File: config.mk
export PLATFORM = asap7
export DESIGN_NAME = lector_temperatura
export DESIGN_NICKNAME = d
export VERILOG_FILES = /design/src/rtl/lector_temperatura_pkg.sv /design/src/rtl/lector_temperatura_gen_sclk.sv /design/src/rtl/lector_temperatura.sv
export SDC_FILE = /design/constraint.sdc
export NUM_CORES = 1
export LEC_CHECK = 0
export BUFFER_PORTS_ARGS = -buffer_cell BUFx2_ASAP7_75t_R
export CORE_MARGIN = 3
export CORE_UTILIZATION = 55
export CORNER = TC
export DETAILED_ROUTE_END_ITERATION = 16
export PLACE_DENSITY = 0.84
export SLEW_MARGIN = 20
export SYNTH_ARGS = -nofsm -noshare
export SYNTH_HDL_FRONTEND = slang
export SYNTH_SLANG_ARGS = --single-unit
export TNS_END_PERCENT = 1
File: constraint.sdc
# times in ps, capacitances in fF
create_clock -name clock -period 240 [get_ports clock]
set_clock_uncertainty 10 [all_clocks]
set_input_delay 36 -clock clock [delete_from_list [all_inputs] [get_ports clock]]
set_output_delay 36 -clock clock [all_outputs]
set_load 0.5 [all_outputs]
File: src/rtl/lector_temperatura_pkg.sv
// Shared widths, FSM encoding and the ADC-code-to-temperature scaling for the
// serial temperature reader.
package lector_temperatura_pkg;

  localparam int FRAME_BITS = 16;
  localparam int DATA_BITS  = 12;
  localparam int TEMP_BITS  = 5;

  typedef enum logic [2:0] {
    ST_IDLE  = 3'd0,
    ST_SETUP = 3'd1,
    ST_SHIFT = 3'd2,
    ST_HOLD  = 3'd3,
    ST_DONE  = 3'd4
  } estado_t;

  // (data >> shift) - offset in 13-bit signed, clamped to 0..31
  function automatic logic [TEMP_BITS-1:0] escalar(input logic [DATA_BITS-1:0] data,
                                                   input int shift, input int offset);
    logic signed [DATA_BITS:0] val;
    val = $signed({1'b0, data >> shift}) - $signed((DATA_BITS+1)'(offset));
    if (val < 0)
      escalar = '0;
    else if (val > 31)
      escalar = 5'd31;
    else
      escalar = val[TEMP_BITS-1:0];
  endfunction

endpackage

File: src/rtl/lector_temperatura_gen_sclk.sv
// Serial clock generator: 32 half-periods of CLK_DIV cycles, low phase first.
// Counters are held at zero while disabled, so sclk idles high.
module lector_temperatura_gen_sclk #(
  parameter int CLK_DIV = 25
) (
  input  logic clock,
  input  logic reset,
  input  logic en,
  output logic sclk,
  output logic rise,
  output logic fall,
  output logic done
);
  import lector_temperatura_pkg::*;

  localparam int DW = (CLK_DIV > 1) ? $clog2(CLK_DIV) : 1;
  localparam logic [DW-1:0] DIV_MAX = DW'(CLK_DIV - 1);

  logic [DW-1:0] div_cnt;
  logic [4:0]    fase;
  logic          fin_div;

  assign fin_div = (div_cnt == DIV_MAX);

  always_ff @(posedge clock) begin
    if (reset || !en) begin
      div_cnt <= '0;
      fase    <= '0;
    end else if (fin_div) begin
      div_cnt <= '0;
      fase    <= fase + 5'd1;
    end else begin
      div_cnt <= div_cnt + DW'(1);
    end
  end

  // even phases are low, odd phases high
  assign sclk = !en || fase[0];
  assign rise = en && fase[0] && (div_cnt == '0);
  assign fall = en && !fase[0] && (div_cnt == '0);
  assign done = en && (fase == 5'd31) && fin_div;

endmodule

File: src/rtl/lector_temperatura.sv
// Periodic 16-bit serial ADC read, scaled to a 5-bit temperature code with a
// one-cycle lect strobe for the downstream control block.
module lector_temperatura #(
  parameter int CLK_DIV       = 25,
  parameter int SAMPLE_PERIOD = 1000000,
  parameter int SHIFT         = 7,
  parameter int OFFSET        = 0
) (
  input  logic       clock,
  input  logic       reset,
  input  logic       en,
  input  logic       miso,
  output logic       sclk,
  output logic       cs_n,
  output logic [4:0] temperatura,
  output logic       lect,
  output logic       err_trama,
  output logic       ocupado
);
  import lector_temperatura_pkg::*;

  localparam int TW = $clog2(SAMPLE_PERIOD);
  localparam logic [TW-1:0] TICK_MAX = TW'(SAMPLE_PERIOD - 1);
  localparam int DW = (CLK_DIV > 1) ? $clog2(CLK_DIV) : 1;
  localparam logic [DW-1:0] DIV_MAX = DW'(CLK_DIV - 1);

  estado_t               estado, estado_sig;
  logic [TW-1:0]         tick_cnt;
  logic                  tick;
  logic [DW-1:0]         espera_cnt;
  logic                  fin_espera;
  logic [FRAME_BITS-1:0] trama;
  logic                  sclk_rise, sclk_fall, sclk_done;
  logic                  unused_fall;

  assign tick       = (tick_cnt == TICK_MAX);
  assign fin_espera = (espera_cnt == DIV_MAX);
  assign unused_fall = sclk_fall;

  lector_temperatura_gen_sclk #(.CLK_DIV(CLK_DIV)) u_gen_sclk (
    .clock (clock),
    .reset (reset),
    .en    (estado == ST_SHIFT),
    .sclk  (sclk),
    .rise  (sclk_rise),
    .fall  (sclk_fall),
    .done  (sclk_done)
  );

  always_ff @(posedge clock) begin
    if (reset) begin
      estado      <= ST_IDLE;
      tick_cnt    <= '0;
      espera_cnt  <= '0;
      trama       <= '0;
      temperatura <= '0;
      lect        <= 1'b0;
      err_trama   <= 1'b0;
    end else begin
      estado   <= estado_sig;
      tick_cnt <= tick ? '0 : tick_cnt + TW'(1);
      // setup/hold length counter, cleared on every state change
      if ((estado == ST_SETUP || estado == ST_HOLD) && estado_sig == estado)
        espera_cnt <= espera_cnt + DW'(1);
      else
        espera_cnt <= '0;
      // ADC updates on the falling edge, so the rising-edge cycle sees stable data
      if (sclk_rise)
        trama <= {trama[FRAME_BITS-2:0], miso};
      lect <= 1'b0;
      if (estado == ST_DONE) begin
        if (trama[FRAME_BITS-1:DATA_BITS] == '0) begin
          temperatura <= escalar(trama[DATA_BITS-1:0], SHIFT, OFFSET);
          lect        <= 1'b1;
          err_trama   <= 1'b0;
        end else begin
          err_trama   <= 1'b1;
        end
      end
    end
  end

  always_comb begin
    estado_sig = estado;
    case (estado)
      ST_IDLE:  if (tick && en) estado_sig = ST_SETUP;
      ST_SETUP: if (fin_espera) estado_sig = ST_SHIFT;
      ST_SHIFT: if (sclk_done)  estado_sig = ST_HOLD;
      ST_HOLD:  if (fin_espera) estado_sig = ST_DONE;
      ST_DONE:  estado_sig = ST_IDLE;
      default:  estado_sig = ST_IDLE;
    endcase
  end

  assign cs_n    = !(estado == ST_SETUP || estado == ST_SHIFT || estado == ST_HOLD);
  assign ocupado = (estado != ST_IDLE);

endmodule
==> impl_metrics.yaml, run 1 <==
clock_network:
  cts_buffer_depth: 2
  clk_latency_ps: 62
  cts_tree: "done"
  clk_transition_reported_paths_ps: 32
  h-tree-depth: 3
  root_buffer: "BUFx2"
  cts_sinks: 61
  numCtsBuffers: 9
floorplan:
  rows: 30
  start_util_pct: 57.4
  fp.dieH_um: 14.4
  core_um2: 67.8
  io-pin-count: 14
  die_w_um: 14.4
  die_area_um2: 208
timing:
  tightest_slew_ps: 71.8
  fin_tns_setup_ps: -583
  setup_viol: 35
  rsz0062_at_grt: "true"
  final_max_slew_viol_count: 0
  fin_ws_ps: -32.1
  period_needed_ps: 272
  hold_viol: 0
  timing.hold.ws_ps: 4.46
  fmax_mhz: 3680
  relSlewSlack_pct: 77.6
  fin_crit_sh_pct: 113
worst_setup_path:
  critPathBufInv: 2
  crit_required_ps: 288
  cp_slowest_stage_delay_ps: 58
  cpMaxStageDelayCell: "DFFHQNx1"
  crit_type: "flip-flop to flip-flop"
  cp-end-kind: "flip-flop"
  path_delay_family: "simple AND/OR/NAND/NOR gates"
  worst_ep_arrival_time_ps: 320
  path_cells: "BUFx3 -> OR4x1 -> OR3x1 -> OA31x2 -> BUFx6f -> AND2x4"
  path_max_fanout: 8
  cp-start-kind: "flip-flop"
route:
  wl_m2_um: 267
  avgViaCountPerCell: 6.44
  drt_iter0_markers: 41
  route.m4.wl_um: 36
  dr.pass1.iters: 3
  remaining_drc_errors: 0
  vias: 2545
  route.m3.wl_um: 281
  drt_wl_total_um: 601
  antenna_violating_nets_post_route: 0
  wl_per_cell_um: 1.52
synth:
  syn_area_um2: 38.9
  ys_seq_elements: 61
  async_reset_ff_share_pct: 0
  yosysWarnings: 1
  synthCells: 282
  syn_nets: 286
  synth-seq-area-share_pct: 45.7
  yosys.cell_types.count: 30
  synth_top_flop_cell: "DFFHQNx1"
  avgSynthCellArea_um2: 0.138
place:
  routabilityCongestion: 0.528
  io_buffers: 13
  dpl_cell_area_um2: 43.5
  hpwl_um: 439
  place_ws_ps: -31.6
grt:
  overflow: 0
  grt_pass1_vias: 2452
  track_usage_pct: 3.66
  grt_start_max_net_pins: 18
  grt_pass1_wl_mm: 1.04
finish:
  area_growth_pct: 17.1
  fin_nets: 334
  seq_area_um2: 17.8
  final_util_pct: 67.2
  num-fill-cells: 359
  final_common_cell: "DFFHQNx1"
  multi_input_area_um2: 18.4
  final_area_um2: 45.6
  n_antenna_cell: 0
  drive_above_1_share_pct: 37.6
  final_cell_mix: "61 x DFFHQNx1, 35 x BUFx3, 34 x INVx1, 24 x BUFx2, 22 x AND3x1"
job:
  drv_cap: 0
power:
  ir_drop_mv: 2.82
  power.leakage_nw: 47.0
  powerDensity_mw_per_mm2: 11400
status:
  violations: "setup timing"
  status: "complete, but fails checks"
hold_path:
  hold_path.class: "input pin to flip-flop"
## kinds of logic (layout without fill, tap and decap cells)
family / count (synthesis) / after routing / share of synthesized area, %
and+or+nand+nor: 99 / 99 / 24.4
AOI/OAI and AO/OA: 62 / 62 / 18.2
DFF: 61 / 61 / 45.7
buffers and inverters: 50 / 103 / 7.60
xor gates and xnor gates: 10 / 10 / 4.12
## metal layers
metal	vias to the layer above	part of all wire, %	track usage [%]
M6	0	0	0
M5	0	2.7	1.60
M7	-	0	0
M4	11	6.0	1.09
M3	104	47	6.60
M1	1075	-	-
M2	1355	44	8.53
## state kept, by name, summed over array words and instances (netlist names)
signal              count
temperatura             5
trama                  16
u_gen_sclk.fase         5
lect                    1
tick_cnt               20
u_gen_sclk.div_cnt      5
estado                  3
espera_cnt              5
err_trama               1
## tightest hold or removal path, stage by stage
cell      delay [ps]
BUFx2             13
BUFx2             17
BUFx3             19
AOI211x1           9
## synth_stat cells, drive strengths merged (5+ instances only)
| master | instances | area (µm²) |
|---|---|---|
| DFFHQN | 61 | 17.8 |
| INV | 34 | 1.49 |
| AND3 | 29 | 2.62 |
| OA211 | 20 | 2.33 |
| AO21 | 17 | 1.49 |
| NAND2 | 17 | 1.55 |
| BUF | 16 | 1.47 |
| OR3 | 15 | 1.31 |
| OAI21 | 14 | 1.63 |
| AND2 | 11 | 1.20 |
| OR4 | 9 | 0.933 |
| OR5 | 7 | 0.816 |
| XOR2 | 7 | 1.12 |
| OAI22 | 5 | 0.729 |
## worst paths after layout
kind	startpoint	to	slack, ps	depth (start not counted)
max	tick_cnt[3]$_SDFF_PP0_	tick_cnt[10]$_SDFF_PP0_	-32	6
max reg2reg	tick_cnt[3]$_SDFF_PP0_	tick_cnt[10]$_SDFF_PP0_	-32	6
min reg2reg	trama[9]$_SDFFE_PP0P_	temperatura[2]$_SDFFE_PP0P_	39	1
min	reset	estado[0]$_SDFF_PP0_	4	4
## cell type report
cell class	count	share of cell area, %
Clock buffer	14	3.01
Clock inverter	2	0.320
Inverter	34	3.26
Multi-Input combinational cell	171	40.3
Sequential cell	61	39.0
Tap cell	60	3.84
Timing Repair Buffer	53	10.2
## power breakdown
group / switching (mW) / total [mW] / internal [mW]
clock network: 0.107 / 0.201 / 0.0944
registers: 0.000591 / 0.300 / 0.300
logic: 0.00800 / 0.0165 / 0.00844
## what timing repair did
| action | CTS | global route |
|---|---|---|
| pin swaps | 25 | 12 |
| hold buffers | 2 | 0 |
| setup buffers | 1 | 2 |
| endpoints found under the setup margin | 38 | 38 |
| gates resized for setup | 5 | 0 |
| cloned | 0 | 0 |
| hold endpoints to repair | 3 | 0 |
## stage by stage
step,total power [mW],instances
after floorplan,0.324,282
after global placement,0.329,374
after detailed placement,0.329,374
after CTS,0.521,393
after global routing,0.531,395
final,0.518,395
Note: power is estimated with default switching activity, not from simulation.
==> run 2: changes to the inputs <==
CORE_UTILIZATION = 54   (was 55)
PLACE_DENSITY = 0.83   (was 0.84)
SYNTH_HIERARCHICAL = 1   (was not set)
SYNTH_MINIMUM_KEEP_SIZE = 0   (was not set)
==> run 2 against run 1 <==
  * The run still ends with setup timing unresolved
  * Sequential cell count did not move
  * First-iteration DRC count rose by 32%
  * Combinational power fell by 24%
  * Highest routed layer unchanged
==> impl_metrics.yaml, run 2 <==
status:
  status: "complete, but fails checks"
  violations: "setup timing"
place:
  io_buffers: 13
  routabilityCongestion: 0.508
  hpwl_um: 452
  dpl_cell_area_um2: 43.6
  place_ws_ps: -63.8
timing:
  final_max_slew_viol_count: 0
  rsz0062_at_grt: "true"
  hold_viol: 0
  fmax_mhz: 3370
  tightest_slew_ps: 54.8
  setup_viol: 15
  fin_ws_ps: -57.0
  relSlewSlack_pct: 82.9
  fin_crit_sh_pct: 124
  period_needed_ps: 297
finish:
  largestRegisters: "tick_cnt: 20 flops, trama: 16 flops"
  largest_reg_flops: 20
  n_antenna_cell: 0
  fin_nets: 340
  num-fill-cells: 330
  final_util_pct: 67.9
  top_register: "tick_cnt"
  final_area_um2: 45.7
  seq_area_um2: 17.8
  multi_input_area_um2: 18.1
  final_cell_mix: "61 x DFFHQNx1, 41 x BUFx3, 32 x NAND2x1, 28 x INVx1, 27 x AND3x1"
  final_common_cell: "DFFHQNx1"
  area_growth_pct: 20.7
  drive_above_1_share_pct: 42.6
floorplan:
  rows: 30
  die_w_um: 14.4
  start_util_pct: 56.2
  die_area_um2: 207
  fp.dieH_um: 14.4
  core_um2: 67.4
  io-pin-count: 14
job:
  drv_cap: 0
synth:
  avgSynthCellArea_um2: 0.138
  syn_nets: 279
  syn_area_um2: 37.9
  synthCells: 275
  yosysWarnings: 33
route:
  drt_iter0_markers: 54
  drt_wl_total_um: 598
  avgViaCountPerCell: 6.12
  route.m3.wl_um: 288
  route.m4.wl_um: 36
  vias: 2446
  wl_m2_um: 259
  dr.pass1.iters: 4
  antenna_violating_nets_post_route: 0
  remaining_drc_errors: 0
  wl_per_cell_um: 1.50
worst_setup_path:
  cp-start-kind: "flip-flop"
  crit_required_ps: 280
  cp-end-kind: "flip-flop"
  worst_ep_arrival_time_ps: 337
  crit_type: "flip-flop to flip-flop"
  path_max_fanout: 6
  r2r_cells: 6
hold_path:
  hold_depth: 4
  hold_path.class: "input pin to flip-flop"
clock_network:
  cts_buffer_depth: 2
  clk_transition_reported_paths_ps: 30
  root_buffer: "BUFx2"
  h-tree-depth: 3
  numCtsBuffers: 9
  cts_tree: "done"
  cts_sinks: 61
  clk_latency_ps: 61
grt:
  use_m3_pct: 7.14
  overflow: 0
  grt_start_max_net_pins: 27
  grt_pass1_vias: 2377
  grt_pass1_wl_mm: 1.03
  top_usage_layer: "M2"
  m2_usage_pct: 7.72
  track_usage_pct: 3.71
  use_m4_pct: 2.07
power:
  ir_drop_mv: 2.81
  powerDensity_mw_per_mm2: 10900
  power.leakage_nw: 49.5
==> run 2: cell count changes in the layout (fill, tap and decap cells not counted), sizes merged, moves of 6 or more <==
cell / delta
BUF: +8
AO21: -14
AND2: +6
NAND2: +17
==> run 2: worst max-delay path: stages (launching register included) <==
cell,delay (ps)
DFFHQNx1,57
OR5x1,54
OR5x1,49
BUFx3,28
OR3x1,33
XOR2x2,36
AND2x4,18
==> run 2: per-layer routing <==
metal	vias to the layer above	part of all wire, %
M3	75	48
M2	1308	43
M4	18	6.0
M1	1045	-
M7	-	0
M5	0	2.3
M6	0	0
==> run 2: stage by stage <==
step | power [mW] | hold slack, ps | instances | setup TNS, ps
CTS | 0.499 | 3.08 | 399 | -455
floorplan | 0.321 | 33.1 | 275 | -1484
finish | 0.498 | 7.38 | 400 | -450
global route | 0.510 | 1.56 | 400 | -592
detailed placement | 0.325 | 54.8 | 381 | -702
global placement | 0.325 | 54.3 | 381 | -620
==> run 2: repair_timing <==
| action | in CTS | in global routing |
|---|---|---|
| hold buffers | 2 | 1 |
| setup endpoints to repair | 33 | 36 |
| setup buffers | 1 | 0 |
| endpoints found under the hold margin | 3 | 1 |
| pin swaps | 12 | 12 |
| gates resized for setup | 4 | 4 |
==> run 2: where the power goes <==
group	total, mW	switching (mW)	internal (mW)
registers	0.301	0.000603	0.300
logic	0.0125	0.00625	0.00619
clock network	0.185	0.0993	0.0853
total	0.498	0.106	0.392
==> run 2: worst paths after layout <==
kind                                             start                 endpoint  slack (ps)
worst min register to register    estado[1]$_SDFF_PP0_     estado[2]$_SDFF_PP0_          54
worst min-delay path                             reset   err_trama$_SDFFE_PP0P_           7
worst max-delay path            tick_cnt[0]$_SDFF_PP0_  tick_cnt[17]$_SDFF_PP0_         -57
worst max register to register  tick_cnt[0]$_SDFF_PP0_  tick_cnt[17]$_SDFF_PP0_         -57
==> run 2: final cells by class <==
cell class,count,area share [%]
repair buffers,60,11.5
well taps,60,3.83
clock buffers,15,2.97
multi-input cells,173,39.6
flip-flops and latches,61,38.9
inverters,31,3.13
==> run 3: changes to the inputs <==
CORE_UTILIZATION = 30   (was 54)
PLACE_DENSITY = 0.56   (was 0.83)
==> run 3 against run 2 <==
  * The flow still finishes with violations (setup timing)
  * Power increased by 13%
  * Sequential cell count unchanged
  * Clock power increased by 33%
  * Largest power group unchanged
==> impl_metrics.yaml, run 3 (same netlist as run 2, synthesis figures left out) <==
finish:
  fin_nets: 339
  final_area_um2: 46.7
  area_growth_pct: 23.2
  largest_reg_flops: 20
  seq_area_um2: 17.8
  top_register: "tick_cnt"
  drive_above_1_share_pct: 42.2
  final_cell_mix: "61 x DFFHQNx1, 41 x BUFx3, 33 x NAND2x1, 28 x INVx1, 27 x AND3x1"
  final_util_pct: 38.7
  multi_input_area_um2: 18.1
  layout.cells.non_filler: 419
  final_common_cell: "DFFHQNx1"
  num-fill-cells: 593
  largestRegisters: "tick_cnt: 20 flops, trama: 16 flops"
  n_antenna_cell: 0
route:
  avgViaCountPerCell: 5.78
  wl_per_cell_um: 1.44
  drt_wl_total_um: 603
  remaining_drc_errors: 0
  top_layer: "M5"
  antenna_violating_nets_post_route: 0
  drt_iter0_markers: 47
  route.m4.wl_um: 27
  vias: 2420
  route.m3.wl_um: 274
  wl_m2_um: 288
  dr.pass1.iters: 2
worst_setup_path:
  cp_slowest_stage_delay_ps: 56
  path_max_fanout: 6
  crit_top_cell: "OR5x1"
  crit_type: "flip-flop to flip-flop"
  cp-start-kind: "flip-flop"
  cpMaxStageDelayCell: "OR5x1"
  crit_required_ps: 280
  critPathBufInv: 1
  path_delay_family: "simple AND/OR/NAND/NOR gates"
  cp-end-kind: "flip-flop"
  path_cells: "OR5x1 -> OR5x1 -> BUFx6f -> OR3x1 -> XOR2x2 -> AND2x4"
  worst_ep_arrival_time_ps: 342
timing:
  fin_tns_setup_ps: -500
  period_needed_ps: 302
  rsz0062_at_grt: "true"
  fin_ws_ps: -61.5
  fin_crit_sh_pct: 126
  timing.hold.ws_ps: 9.42
  fmax_mhz: 3320
  tightest_slew_ps: 54.7
  setup_viol: 18
  hold_viol: 0
  final_max_slew_viol_count: 0
  relSlewSlack_pct: 82.9
grt:
  overflow: 0
  grt_pass1_wl_mm: 1.05
  track_usage_pct: 2.66
  grt_start_max_net_pins: 27
  grt_pass1_vias: 2337
floorplan:
  die_w_um: 17.2
  fp.dieH_um: 17.2
  rows: 40
  core_um2: 121
  io-pin-count: 14
  start_util_pct: 31.4
  die_area_um2: 297
clock_network:
  h-tree-depth: 3
  numCtsBuffers: 9
  clk_transition_reported_paths_ps: 21
  clk_latency_ps: 61
  root_buffer: "BUFx4"
  cts_tree: "done"
  cts_sinks: 61
  cts_buffer_depth: 2
power:
  powerDensity_mw_per_mm2: 12000
  ir_drop_mv: 4.63
  total_power_mw: 0.560
  power.leakage_nw: 50.2
place:
  place_ws_ps: -61.8
  hpwl_um: 439
  dp_cells: 401
  routabilityCongestion: 0.529
  io_buffers: 13
  dpl_cell_area_um2: 44.2
status:
  status: "complete, but fails checks"
  violations: "setup timing"
hold_path:
  hold_path.class: "input pin to flip-flop"
job:
  drv_cap: 0
-- run 3: cell count changes in the layout (fill, tap and decap cells not counted) --
cell     change
BUFx2       -12
BUFx4        +9
BUFx10       +2
BUFx4f       -1
INVx5        +1
NAND2x1      +1
NAND2x2      -1
-- run 3: worst min-delay path, delay by kind of cell --
family                 cells  cell delay (ps)
AND/OR/NAND/NOR            1               17
buffers and inverters      3               42
-- run 3: power breakdown --
part	internal, mW	switching (mW)	total (mW)
combinational	0.00627	0.00630	0.0126
sequential	0.301	0.000616	0.301
clock	0.137	0.109	0.246
total	0.444	0.116	0.560
-- run 3: area by class of cell --
cell class	count	area share, %
clock buffer	14	3.78
clock inverter	1	0.219
inverter	31	3.06
multi-input combinational	173	38.7
sequential	61	38.1
tap	80	5.00
timing repair buffer	59	11.1
-- run 3: final timing paths --
check                       endpoint  slack (ps)                   start  cells after the start
max          tick_cnt[17]$_SDFF_PP0_         -62  tick_cnt[0]$_SDFF_PP0_                      6
min           err_trama$_SDFFE_PP0P_           9                   reset                      4
max reg2reg  tick_cnt[17]$_SDFF_PP0_         -62  tick_cnt[0]$_SDFF_PP0_                      6
min reg2reg     estado[2]$_SDFF_PP0_          52    estado[1]$_SDFF_PP0_                      2
-- run 3: routing by layer --
| layer | vias up | GRT usage [%] |
|---|---|---|
| M6 | 0 | 0 |
| M7 | - | 0 |
| M3 | 63 | 4.76 |
| M2 | 1298 | 6.17 |
| M5 | 0 | 0.863 |
| M1 | 1042 | - |
| M4 | 17 | 1.17 |
-- run 3: timing repair --
item | 4_1_cts | 5_1_grt
hold buffers | 2 | 0
setup buffers | 1 | 0
hold endpoints to repair | 3 | 0
resized for setup | 4 | 3
endpoints found under the setup margin | 33 | 35
pin swaps | 20 | 5
